## config.mk

```make
export PLATFORM = ihp-sg13g2
export DESIGN_NAME = regfile_wb_ctrl
export DESIGN_NICKNAME = d
export VERILOG_FILES = /design/src/rtl/regfile_pkg.sv /design/src/rtl/wb_arb2.sv /design/src/rtl/regfile_wb_ctrl.sv
export SDC_FILE = /design/constraint.sdc
export NUM_CORES = 1
export LEC_CHECK = 0
export BUFFER_PORTS_ARGS = -buffer_cell sg13g2_buf_2
export CAP_MARGIN = 15
export CORE_MARGIN = 20
export CORE_UTILIZATION = 52
export DETAILED_ROUTE_END_ITERATION = 10
export PLACE_DENSITY_LB_ADDON = 0.12
export SETUP_SLACK_MARGIN = 0.5
export SLEW_MARGIN = 30
export SYNTH_ARGS = -nofsm -noshare
export SYNTH_HDL_FRONTEND = slang
export SYNTH_HIERARCHICAL = 1
export SYNTH_SLANG_ARGS = --single-unit
```

## constraint.sdc

```tcl
create_clock -name clk -period 1.34 [get_ports clk]
set_clock_uncertainty 0.1 [all_clocks]
set_input_delay 0.268 -clock clk [delete_from_list [all_inputs] [get_ports clk]]
set_output_delay 0.268 -clock clk [all_outputs]
set_load 0.02 [all_outputs]
```

## src/rtl/regfile_pkg.sv

```systemverilog
// Shared constants and types for the register-file write-back controller.
package regfile_pkg;

  localparam int XLEN    = 32;
  localparam int NREG    = 32;
  localparam int RADDR_W = $clog2(NREG);

  localparam logic [RADDR_W-1:0] REG_ZERO = 5'd0;

  // Identifies which writeback requester owns a grant.
  typedef enum logic {
    SRC_ALU = 1'b0,
    SRC_LSU = 1'b1
  } src_t;

  // One-hot decode of a register address into a scoreboard-wide mask.
  function automatic logic [NREG-1:0] reg_onehot(input logic [RADDR_W-1:0] r);
    reg_onehot = {{(NREG-1){1'b0}}, 1'b1} << r;
  endfunction

endpackage

```

## src/rtl/wb_arb2.sv

```systemverilog
// Two-way writeback arbiter (ALU = A, load unit = B).
// Policy macro WBCTRL_ROUND_ROBIN_EN:
//   defined   -> round-robin, a one-bit pointer remembers the last winner
//                and only moves on a grant; reset value lets A win first.
//   undefined -> fixed priority, B over A, no state (no clock port).
// Grants are forced low while rstn is asserted.
module wb_arb2
  import regfile_pkg::*;
(
`ifdef WBCTRL_ROUND_ROBIN_EN
  input  logic clk,
`endif
  input  logic rstn,
  input  logic a_valid_i,
  input  logic b_valid_i,
  output logic a_gnt_o,
  output logic b_gnt_o
);

`ifdef WBCTRL_ROUND_ROBIN_EN
  src_t last_q;
  src_t last_d;

  // Grant selection: single requester wins, contention goes to the non-last winner.
  always_comb begin
    a_gnt_o = 1'b0;
    b_gnt_o = 1'b0;
    last_d  = last_q;
    if (!rstn) begin
      a_gnt_o = 1'b0;
      b_gnt_o = 1'b0;
    end else if (a_valid_i && b_valid_i) begin
      a_gnt_o = (last_q == SRC_LSU);
      b_gnt_o = (last_q == SRC_ALU);
    end else begin
      a_gnt_o = a_valid_i;
      b_gnt_o = b_valid_i;
    end
    if (a_gnt_o) begin
      last_d = SRC_ALU;
    end else if (b_gnt_o) begin
      last_d = SRC_LSU;
    end else begin
      last_d = last_q;
    end
  end

  // Last-winner pointer; resetting to LSU makes A win the first contention.
  always_ff @(posedge clk) begin
    if (!rstn) begin
      last_q <= SRC_LSU;
    end else begin
      last_q <= last_d;
    end
  end
`else
  // Fixed priority: the load unit always beats the ALU.
  always_comb begin
    a_gnt_o = rstn & a_valid_i & ~b_valid_i;
    b_gnt_o = rstn & b_valid_i;
  end
`endif

endmodule

```

## src/rtl/regfile_wb_ctrl.sv

```systemverilog
// Write-back controller: arbitrates ALU/load writes onto the single register
// file write port, registers the winning write, and tracks a busy scoreboard
// whose hazard output stalls issue. Arbitration policy is selected by the
// WBCTRL_ROUND_ROBIN_EN macro (see wb_arb2).
module regfile_wb_ctrl
  import regfile_pkg::*;
(
  input  logic               clk,
  input  logic               rstn,
  input  logic               a_valid,
  input  logic [RADDR_W-1:0] a_rd,
  input  logic [XLEN-1:0]    a_data,
  output logic               a_ready,
  input  logic               b_valid,
  input  logic [RADDR_W-1:0] b_rd,
  input  logic [XLEN-1:0]    b_data,
  output logic               b_ready,
  input  logic               set_en,
  input  logic [RADDR_W-1:0] set_rd,
  input  logic [RADDR_W-1:0] rs1,
  input  logic [RADDR_W-1:0] rs2,
  output logic               hazard,
  output logic               enW,
  output logic [RADDR_W-1:0] rd,
  output logic [XLEN-1:0]    in,
  output logic [NREG-1:0]    busy
);

  logic               enw_q,  enw_d;
  logic [RADDR_W-1:0] rd_q,   rd_d;
  logic [XLEN-1:0]    in_q,   in_d;
  logic [NREG-1:0]    busy_q, busy_d;

  wb_arb2 u_arb (
`ifdef WBCTRL_ROUND_ROBIN_EN
    .clk       (clk),
`endif
    .rstn      (rstn),
    .a_valid_i (a_valid),
    .b_valid_i (b_valid),
    .a_gnt_o   (a_ready),
    .b_gnt_o   (b_ready)
  );

  // Output stage next state: load the winner, drop writes aimed at x0.
  always_comb begin
    enw_d = 1'b0;
    rd_d  = rd_q;
    in_d  = in_q;
    if (b_ready) begin
      rd_d  = b_rd;
      in_d  = b_data;
      enw_d = (b_rd != REG_ZERO);
    end else if (a_ready) begin
      rd_d  = a_rd;
      in_d  = a_data;
      enw_d = (a_rd != REG_ZERO);
    end else begin
      enw_d = 1'b0;
    end
  end

  // Scoreboard next state: clear on the outgoing write, then set (set wins).
  always_comb begin
    busy_d = busy_q;
    if (enw_q) begin
      busy_d = busy_d & ~reg_onehot(rd_q);
    end else begin
      busy_d = busy_d;
    end
    if (set_en && (set_rd != REG_ZERO)) begin
      busy_d = busy_d | reg_onehot(set_rd);
    end else begin
      busy_d = busy_d;
    end
    busy_d[0] = 1'b0;
  end

  // State registers with synchronous active-low reset.
  always_ff @(posedge clk) begin
    if (!rstn) begin
      enw_q  <= 1'b0;
      rd_q   <= REG_ZERO;
      in_q   <= {XLEN{1'b0}};
      busy_q <= {NREG{1'b0}};
    end else begin
      enw_q  <= enw_d;
      rd_q   <= rd_d;
      in_q   <= in_d;
      busy_q <= busy_d;
    end
  end

  // Hazard lookup and output wiring; busy[0] is never set so x0 is hazard-free.
  always_comb begin
    hazard = busy_q[rs1] | busy_q[rs2];
    enW    = enw_q;
    rd     = rd_q;
    in     = in_q;
    busy   = busy_q;
  end

endmodule
```

; After elaboration in Yosys (flattened, before gate mapping)
; Index checks and enable logic that the tools add are counted.
[word_totals]
regBits = 70
word_cells = 34
output_inout_bits = 73
in_bits = 94
[classes]
order_cmp = 2
n_mux = 12
reduce_logical = 5
n_bitwise = 8
n_shift = 2
[ops]
columns = op, count
row1 = $mux W32, 4
row2 = $shl A1 B5 Y32 const A, 2
row3 = $and A32 B32 Y32, 1
row4 = $not A32 Y32, 1
row5 = $or A32 B32 Y32, 1
row6 = $reduce_bool A5 Y1, 3
row7 = $lt A5 B6 Y1 const B, 2
row8 = $bmux W1 S5, 2
row9 = $mux W5, 2
row10 = $mux W1, 4
row11 = $and A1 B1 Y1, 3
row12 = $reduce_bool A2 Y1, 1
row13 = $logic_and A1 B1 Y1, 1
row14 = $not A1 Y1, 1
row15 = $or A1 B1 Y1, 1

; Depth between registers and ports, before layout
; Gate-level depths: netlist (run 1).
[logic_depth]
depth_word = 6
depth_mapped = 9
mapped_depth_nobuf = 6

; Hierarchy
; Netlist (run 1), hierarchy kept.
[modules_own_cells]
columns = module, seq_area_each_um2, cells_each, area_each_um2, instances
row1 = regfile_wb_ctrl, 3380.2, 483, 7537.7, 1
row2 = wb_arb2, 0.0, 3, 30.8, 1

; Least setup slack after synthesis (run 1)
; OpenSTA, ideal clock, no wires.
[synth_path]
kind = input -> output
start = input rs2[3]
end = output hazard
required_time_ns = 0.972
n_path_buf = 1
arrival_time_ns = 1.064
slack_ns = -0.092
cell_stages = 6
cell_sequence = buf_16 > mux2_1 > mux4_1 > a221oi_1 > a21o_2 > nand3_1
[synth_between]
elab_chain_len = 3
[synth_rtl]
columns = element, line_no
row1 = "start, declared", regfile_wb_ctrl.sv:21  ; input logic [RADDR_W-1:0] rs2,
row2 = $bmux W1 S5, regfile_wb_ctrl.sv:96  ; hazard = busy_q[rs1] | busy_q[rs2];
row3 = $mux W1 (implied by the code), regfile_wb_ctrl.sv:96
row4 = $or A1 B1 Y1, regfile_wb_ctrl.sv:96
row5 = "end, declared", regfile_wb_ctrl.sv:22  ; output logic hazard,
; No other way between the ends. The select of a mux whose other input is x is not followed.

; Worst setup path in the final report (run 1)
[layout_path]
start = input rs1[0]
end = output hazard
[layout_between]
elab_chain_len = 3
[layout_rtl]
columns = element, line_no
row1 = "start, declared", regfile_wb_ctrl.sv:20  ; input logic [RADDR_W-1:0] rs1,
row2 = $bmux W1 S5, regfile_wb_ctrl.sv:96
row3 = $mux W1 (implied by the code), regfile_wb_ctrl.sv:96
row4 = $or A1 B1 Y1, regfile_wb_ctrl.sv:96
; No other way between the ends. The select of a mux whose other input is x is not followed.

==> metrics.txt, run 1 <==
vias per cell=7.03; Port Buffer Count=165; global route total overflow=0; Netlist cell types=30; max-fanout violation count=1; Core Rows=31; CP endpoint kind=output pin; share of cells above drive strength 1=52.1%; Pins Over Slew Limit=0; reg2reg path depth=6; post-synthesis sequential area ratio=44.7%; RSZ-0062 raised after global routing=true; Final nets=931; routed len/inst=39.9 um; Initial Util=53.6%; Crit path buffers/inverters=3; first-pass GRT wire length=35.5 mm; CP Depth=8; Critical-path top delay cell=buf_1; DP HPWL=16.3 mm; CTS tree=done; Num CTS Buffers=17; die span in x=161 um; Final Wtd Congestion=0.592; first-pass detailed-route iteration total=5; CP Launch Type=input pin; DP Worst Slack=-0.288 ns; Worst Path Required=0.97 ns; WL final=33.9 mm; failing checks=fanout limit, setup timing; Final Core Density=97.8%; CP arrival=1.50 ns; Initial DRC Count=764; Slew HR=90.0%; syn avg cell area=15.6 um^2; n_diodes=0; Critical Path Max Stage Delay=0.22 ns; worst hold slack=0.0812 ns; io pins=167; Worst Setup Path Type=input pin to output pin; setup violators final=1; Final period util=139%; worst skew pair latency=0.34 ns; clk buf depth=2; CP top delay family=buffers and inverters; Hold Path Depth=4; Mapped Area=0.00757 mm^2; Max Fclk=536 MHz; Worst Path Max Fanout=7; commonest non-fill, non-tap cell in the layout=buf_2; CTS H-tree lvls=4; Placed Area=0.0101 mm^2; CTS Hold Bufs=0; worst vdd ir=7.36 mV; via count=5,974; most frequent cells in the layout=buf_2, buf_8, buf_1; DRC Markers=0; PD cells=408 mW/mm^2; total global-route track usage=12.3%; Hold Path Class=input pin to register; initial antenna violation count=0; leak pwr=254 nW; Tapcells=0; endpoints failing hold=0; status=finished with violations; Worst-path clk slew=0.04 ns; die area=0.0258 mm^2; DRT antenna net count=0; number of global-route vias before repair=4,828; die height=161 um; Root Driver=buf_4; Max-Cap Viols=0; Synth Instances=486; Tmin final=1.87 ns; critical path cell sequence=buf_2, buf_1, nor2b_1, a21oi_1, mux4_1, mux4_1, nand3_1, buf_2; Final WS setup=-0.526 ns; Total Power Consumption=5.64 mW; worst-margin pin slew=0.250 ns; Yosys reg bits=69; Core ar.=0.0141 mm^2; Finished Cell Area=0.0138 mm^2; Synth Warn #=4; largest net degree at the start of global routing=17; area grow syn2layout=82.5%; number of clock sinks=69; predominant post-synthesis flop cell=dfrbpq_1
==> cell usage after synthesis, types with 2 or more instances <==
cell / count / share of area [%]
nor2b_1: 80 / 9.6
dfrbpq_1: 69 / 45
nand2_1: 69 / 6.6
a21oi_1: 45 / 5.4
and2_1: 42 / 5.0
o21ai_1: 42 / 5.0
a22oi_1: 31 / 4.4
buf_1: 26 / 2.5
nor2_1: 14 / 1.3
mux4_1: 13 / 6.5
nand2b_1: 11 / 1.3
buf_2: 9 / 1.1
mux2_1: 5 / 1.2
buf_8: 4 / 1.2
inv_1: 3 / 0.22
nand3_1: 3 / 0.36
nor3_1: 3 / 0.36
or2_1: 3 / 0.36
a221oi_1: 2 / 0.38
or4_1: 2 / 0.38
==> worst register-to-register path: stages, from the launching register on <==
cell	delay, ns
dfrbpq_2	0.22
buf_2	0.10
and2_2	0.20
inv_2	0.06
or2_1	0.13
a22oi_1	0.11
nor2b_1	0.09
==> what timing repair did <==
item,4_1_cts,5_1_grt
pin swaps,56,68
gates resized for setup,219,89
setup buffers,44,26
setup endpoints to repair,141,138
==> cells by family (layout without fill, tap and decap cells) <==
kind of cell	after synthesis	count (layout)	share of synthesized area [%]
mux	18	18	7.74
buf+inv	44	340	5.83
flops	69	69	44.7
compound gates	121	121	15.4
simple gates	232	232	26.1
other cells	2	70	0.192
==> registers in the layout, summed over array words and instances, names as in the netlist <==
signal	cells
in	32
busy	31
rd	5
enW	1
==> worst paths after layout <==
check,slack (ns),endpoint,from
max,-0.53,hazard,rs1[0]
min,0.08,in[21],b_data[21]
max reg2reg,0.20,busy[31],rd[2]
min reg2reg,0.27,busy[1],busy[1]
==> metal layers <==
metal,track usage [%],vias to the layer above,wire [um]
Metal2,33.9,2934,16600
Metal4,0.457,11,5130
Metal5,0,-,30
Metal1,-,2370,-
Metal3,17.2,659,12100
==> where the power goes <==
| part | internal [mW] | switching (mW) |
|---|---|---|
| combinational | 0.563 | 0.458 |
| clock | 0.959 | 0.702 |
| sequential | 2.90 | 0.0554 |
==> metrics by stage <==
step / setup TNS, ns / std cells
6_report: -0.526 / 850
3_3_place_gp: -0.228 / 748
4_1_cts: -0.335 / 824
2_1_floorplan: -0.0712 / 554
3_5_place_dp: -0.316 / 748
5_1_grt: -0.600 / 850
==> cell type report <==
cell class,instances,area [um^2]
sequential,69,3500
inverter,3,20.0
clock inverter,11,59.9
clock buffer,21,421
fill,121,307
tie,70,508
timing repair buffer,305,5070
multi-input combinational,371,4230
(Power assumes the default switching activity.)
==> inputs of run 2 (changes only) <==
Settings changed: RECOVER_POWER set to 100.
==> metrics.txt, run 2 (synthesis results as in run 1) <==
failing checks=fanout limit, setup timing; number of global-route vias before repair=4,828; Initial DRC Count=717; Worst Path Required=0.97 ns; max-fanout violation count=1; Core ar.=0.0141 mm^2; fill count=250; Worst Setup Path Type=input pin to output pin; first-pass GRT wire length=35.5 mm; Num CTS Buffers=17; Final Core Density=92.8%; io pins=167; CP arrival=1.49 ns; CTS H-tree lvls=4; Tapcells=0; share of cells above drive strength 1=41.3%; PD cells=421 mW/mm^2; CP Launch Type=input pin; Pins Over Slew Limit=0; vias per cell=7.01; Max Fclk=539 MHz; area occupied by multi-input gates=0.00414 mm^2; Port Buffer Count=165; DP HPWL=16.3 mm; Slew HR=81.8%; Max-Cap Viols=0; die area=0.0258 mm^2; Tmin final=1.86 ns; via count=5,957; Worst Path Max Fanout=7; number of clock sinks=69; area grow syn2layout=73.0%; worst-margin pin slew=0.457 ns; first-pass detailed-route iteration total=5; Core Rows=31; Initial Util=53.6%; worst vdd ir=6.20 mV; worst skew pair latency=0.33 ns; CP endpoint kind=output pin; leak pwr=259 nW; CTS tree=done; Hold Path Class=input pin to register; endpoints failing hold=0; largest net degree at the start of global routing=17; WL final=33.8 mm; total global-route track usage=12.3%; initial antenna violation count=0; Root Driver=buf_4; Final nets=931; RSZ-0062 raised after global routing=true; DRT antenna net count=0; commonest non-fill, non-tap cell in the layout=buf_2; DP Worst Slack=-0.288 ns; Worst-path clk slew=0.04 ns; die span in x=161 um; clk buf depth=2; Storage cell area=0.00340 mm^2; DRC Markers=0; setup violators final=8; CTS Hold Bufs=0; die height=161 um; status=finished with violations; most frequent cells in the layout=buf_2, buf_8, buf_1; Final WS setup=-0.516 ns; n_diodes=0; global route total overflow=0; Largest register FFs=32; Final Wtd Congestion=0.592; Final period util=138%; routed len/inst=39.8 um
-- run 2: repair_timing --
| item | 4_1_cts | 5_1_grt |
|---|---|---|
| setup buffers | 44 | 26 |
| endpoints found under the setup margin | 141 | 138 |
| gates resized for setup | 219 | 89 |
| pin swaps | 56 | 68 |
-- run 2: routing by layer --
metal	track usage, %	up-vias	routed length (um)	part of all wire (%)
Metal5	0	-	115	0.34
Metal1	-	2373	-	-
Metal4	0.457	17	5240	15
Metal3	17.2	621	12100	36
Metal2	33.9	2946	16400	48
-- run 2: through the flow --
stage	setup TNS, ns	std cells	area [um^2]	hold slack, ns	power (mW)
4_1_cts	-0.335	824	12700	0.0608	5.37
3_5_place_dp	-0.316	748	10100	0.237	3.58
5_1_grt	-1.10	850	13100	0.0690	5.65
3_3_place_gp	-0.228	748	10100	0.223	3.56
6_report	-0.662	850	13100	0.0840	5.52
2_1_floorplan	-0.0712	554	8760	0.257	3.37
-- run 2: power breakdown --
part	switching [mW]	internal [mW]
Clock	0.679	0.958
Combinational	0.444	0.502
Sequential	0.0537	2.88
-- run 2: final cells by class --
cell class	count	area share (%)
Clock buffer	21	3.21
Clock inverter	11	0.457
Inverter	3	0.152
Multi-Input combinational cell	371	31.6
Sequential cell	69	26.0
Tie cell	70	3.88
Timing Repair Buffer	305	34.7
-- run 2: final timing paths --
check	start	end	slack [ns]	cells after the start
worst max-delay path	rs1[0]	hazard	-0.52	8
worst min-delay path	b_data[21]	in[21]	0.08	4
worst max register to register	enW	busy[2]	-0.05	5
worst min register to register	busy[1]	busy[1]	0.30	2
-- run 2: critical path, cell delays in order --
cell     delay (ns)
buf_2          0.17
buf_1          0.22
nor2b_1        0.10
a21oi_1        0.13
mux4_1         0.22
mux4_1         0.19
nand3_1        0.09
buf_2          0.11
==> inputs of run 3 (changes only) <==
Settings changed: ABC_AREA set to 1, REMOVE_ABC_BUFFERS set to 1.
==> metrics.txt, run 3 <==
Critical Path Max Stage Delay=0.22 ns; total global-route track usage=14.4%; io pins=167; DRT antenna net count=0; area grow syn2layout=65.9%; worst hold start=a_data[15]; Synth area leader=dfrbpq_1; Worst Setup Path Type=register to output pin; number of global-route vias before repair=5,365; Finished Cell Area=0.0128 mm^2; first-pass GRT wire length=41.5 mm; CP endpoint kind=output pin; Initial Util=54.1%; Mapped Area=0.00769 mm^2; max-fanout violation count=1; top post-synthesis cells by count=nand2_1, dfrbpq_1, a21oi_1; Final period util=118%; most frequent cells in the layout=buf_2, buf_1, buf_8; Final WS setup=-0.244 ns; worst vdd ir=16.6 mV; Int Pwr=4.25 mW; Max Fclk=631 MHz; Hold Path Depth=3; CP top delay family=simple AND/OR/NAND/NOR gates; Yosys reg bits=69; Metal2 wire length=15.1 mm; endpoints failing hold=0; first-pass detailed-route iteration total=5; initial antenna violation count=0; number of clock sinks=69; die height=162 um; global route total overflow=0; predominant post-synthesis flop cell=dfrbpq_1; fill count=364; Max-Cap Viols=0; Hold Path Class=input pin to register; post-synthesis sequential area ratio=43.9%; top cell type's share of synthesized area=43.9%; Initial DRC Count=887; die span in x=162 um; R2R Path End=busy[25]; Largest register FFs=32; synth top area cells=dfrbpq_1, nand2_1, a21oi_1; RR Startpoint=rd[0]; # placed instances=771; Total Power Consumption=5.46 mW; Final Core Density=89.7%; syn avg cell area=14.9 um^2; leak pwr=261 nW; Pins Over Slew Limit=0; Final nets=991; Num CTS Buffers=17; n_diodes=0; Synth Instances=515; setup violators final=3; Core Rows=31; failing checks=fanout limit, setup timing; vias per cell=7.02; Placed Area=0.00960 mm^2; Netlist cell types=28; Reg power frac=53.9%; clk buf depth=2; DP HPWL=16.8 mm; reg2reg path depth=6; worst skew pair latency=0.34 ns; hold worst-path end=in[15]; die area=0.0261 mm^2; post-route insts no fill=906; CTS tree=done; Tapcells=0; critical path cell sequence=nand2_1, nand3_1, nand3_1, nand3_1, nand2_1, nand2_1, nand2_1, nand2_1, buf_2; Max Used Layer=Metal5; register-to-register setup slack=-0.07 ns; CTS H-tree lvls=4; DRC Markers=0; Critical-path top delay cell=dfrbpq_2; WL final=34.4 mm; Sw Ratio=22.2%; sw power=1.21 mW; status=finished with violations; RSZ-0062 raised after global routing=true; Top cell by count, worst path=nand2_1; Crit path buffers/inverters=1; largest net degree at the start of global routing=17; Worst-path clk slew=0.04 ns; worst-margin pin slew=0.414 ns; combinational fraction of design power=16.8%; routed len/inst=38.0 um; most common cell in the netlist=nand2_1; Root Driver=buf_4; Metal3 Routed Length=12.2 mm; Port Buffer Count=165; CP Launch Type=register; Final Wtd Congestion=0.604; Slew HR=83.5%; WL Metal4=7.00 mm; share of cells above drive strength 1=38.5%; via count=6,356; Core ar.=0.0142 mm^2; commonest non-fill, non-tap cell in the layout=buf_2; Worst Path Max Fanout=4; CP arrival=1.22 ns; PD cells=428 mW/mm^2; Worst Path Required=0.97 ns; Synth Warn #=4; Clk pwr share=29.3%; Tmin final=1.58 ns
[run 3: layout make-up]
class                      count  area (um^2)  share of cell area [%]
clock buffer                  17          392                    3.07
timing repair buffer         337         4590                    36.0
tie                           70          508                    3.98
sequential                    69         3440                    27.0
multi-input combinational    377         3550                    27.8
inverter                      25          227                    1.78
clock inverter                11         59.9                   0.469
[run 3: worst max path at each step]
stage,from,to,slack [ns],depth (start not counted)
2_1_floorplan,b_valid,in[0],-0.67,5
3_5_place_dp,rs1[2],hazard,-0.13,13
3_3_place_gp,rs1[2],hazard,-0.07,12
6_report,busy[8],hazard,-0.24,9
5_1_grt,busy[8],hazard,-0.32,9
4_1_cts,busy[5],hazard,-0.16,11
[run 3: repair_timing]
action	CTS	global route
hold endpoints to repair	1	2
cloned	0	0
resized for setup	219	78
pin swaps	44	50
hold buffers	1	2
endpoints found under the setup margin	139	141
setup buffers	47	57
[run 3: metrics by stage]
stage	worst slack, ns	hold WS (ns)	TNS [ns]
after floorplan	-0.670	0.247	-25.38
after global placement	-0.0715	0.192	-0.0715
after detailed placement	-0.131	0.193	-0.131
after CTS	-0.157	0.00308	-0.157
after global routing	-0.317	-0.00149	-0.677
final	-0.244	0.0187	-0.329
[run 3: power by group through the flow]
stage / logic, mW / clock network (mW) / registers, mW
after floorplan: 0.206 / 0 / 2.98
after global placement: 0.534 / 0 / 2.94
after detailed placement: 0.550 / 0 / 2.95
after CTS: 0.770 / 1.55 / 2.95
after global routing: 0.957 / 1.66 / 2.94
final: 0.919 / 1.60 / 2.94
[run 3: worst reg2reg max path, stage by stage, from the launching register on]
cell and delay [ns]:
dfrbpq_1 0.27, buf_1 0.20, inv_8 0.05, nor3_1 0.24
nand2_2 0.13, o21ai_1 0.16, a21oi_1 0.13
[run 3: routing by layer]
| layer | vias to the layer above | GRT usage (%) |
|---|---|---|
| Metal5 | - | 0 |
| Metal4 | 22 | 3.41 |
| Metal3 | 805 | 18.1 |
| Metal2 | 2976 | 39.2 |
| Metal1 | 2553 | - |
[run 3: cell families after synthesis]
kind of cell    count (synthesis)  share of synthesized area (%)
simple gates                  224                           24.9
buf+inv                        67                           11.3
compound gates                153                           19.7
other cells                     2                          0.189
flops                          69                           43.9
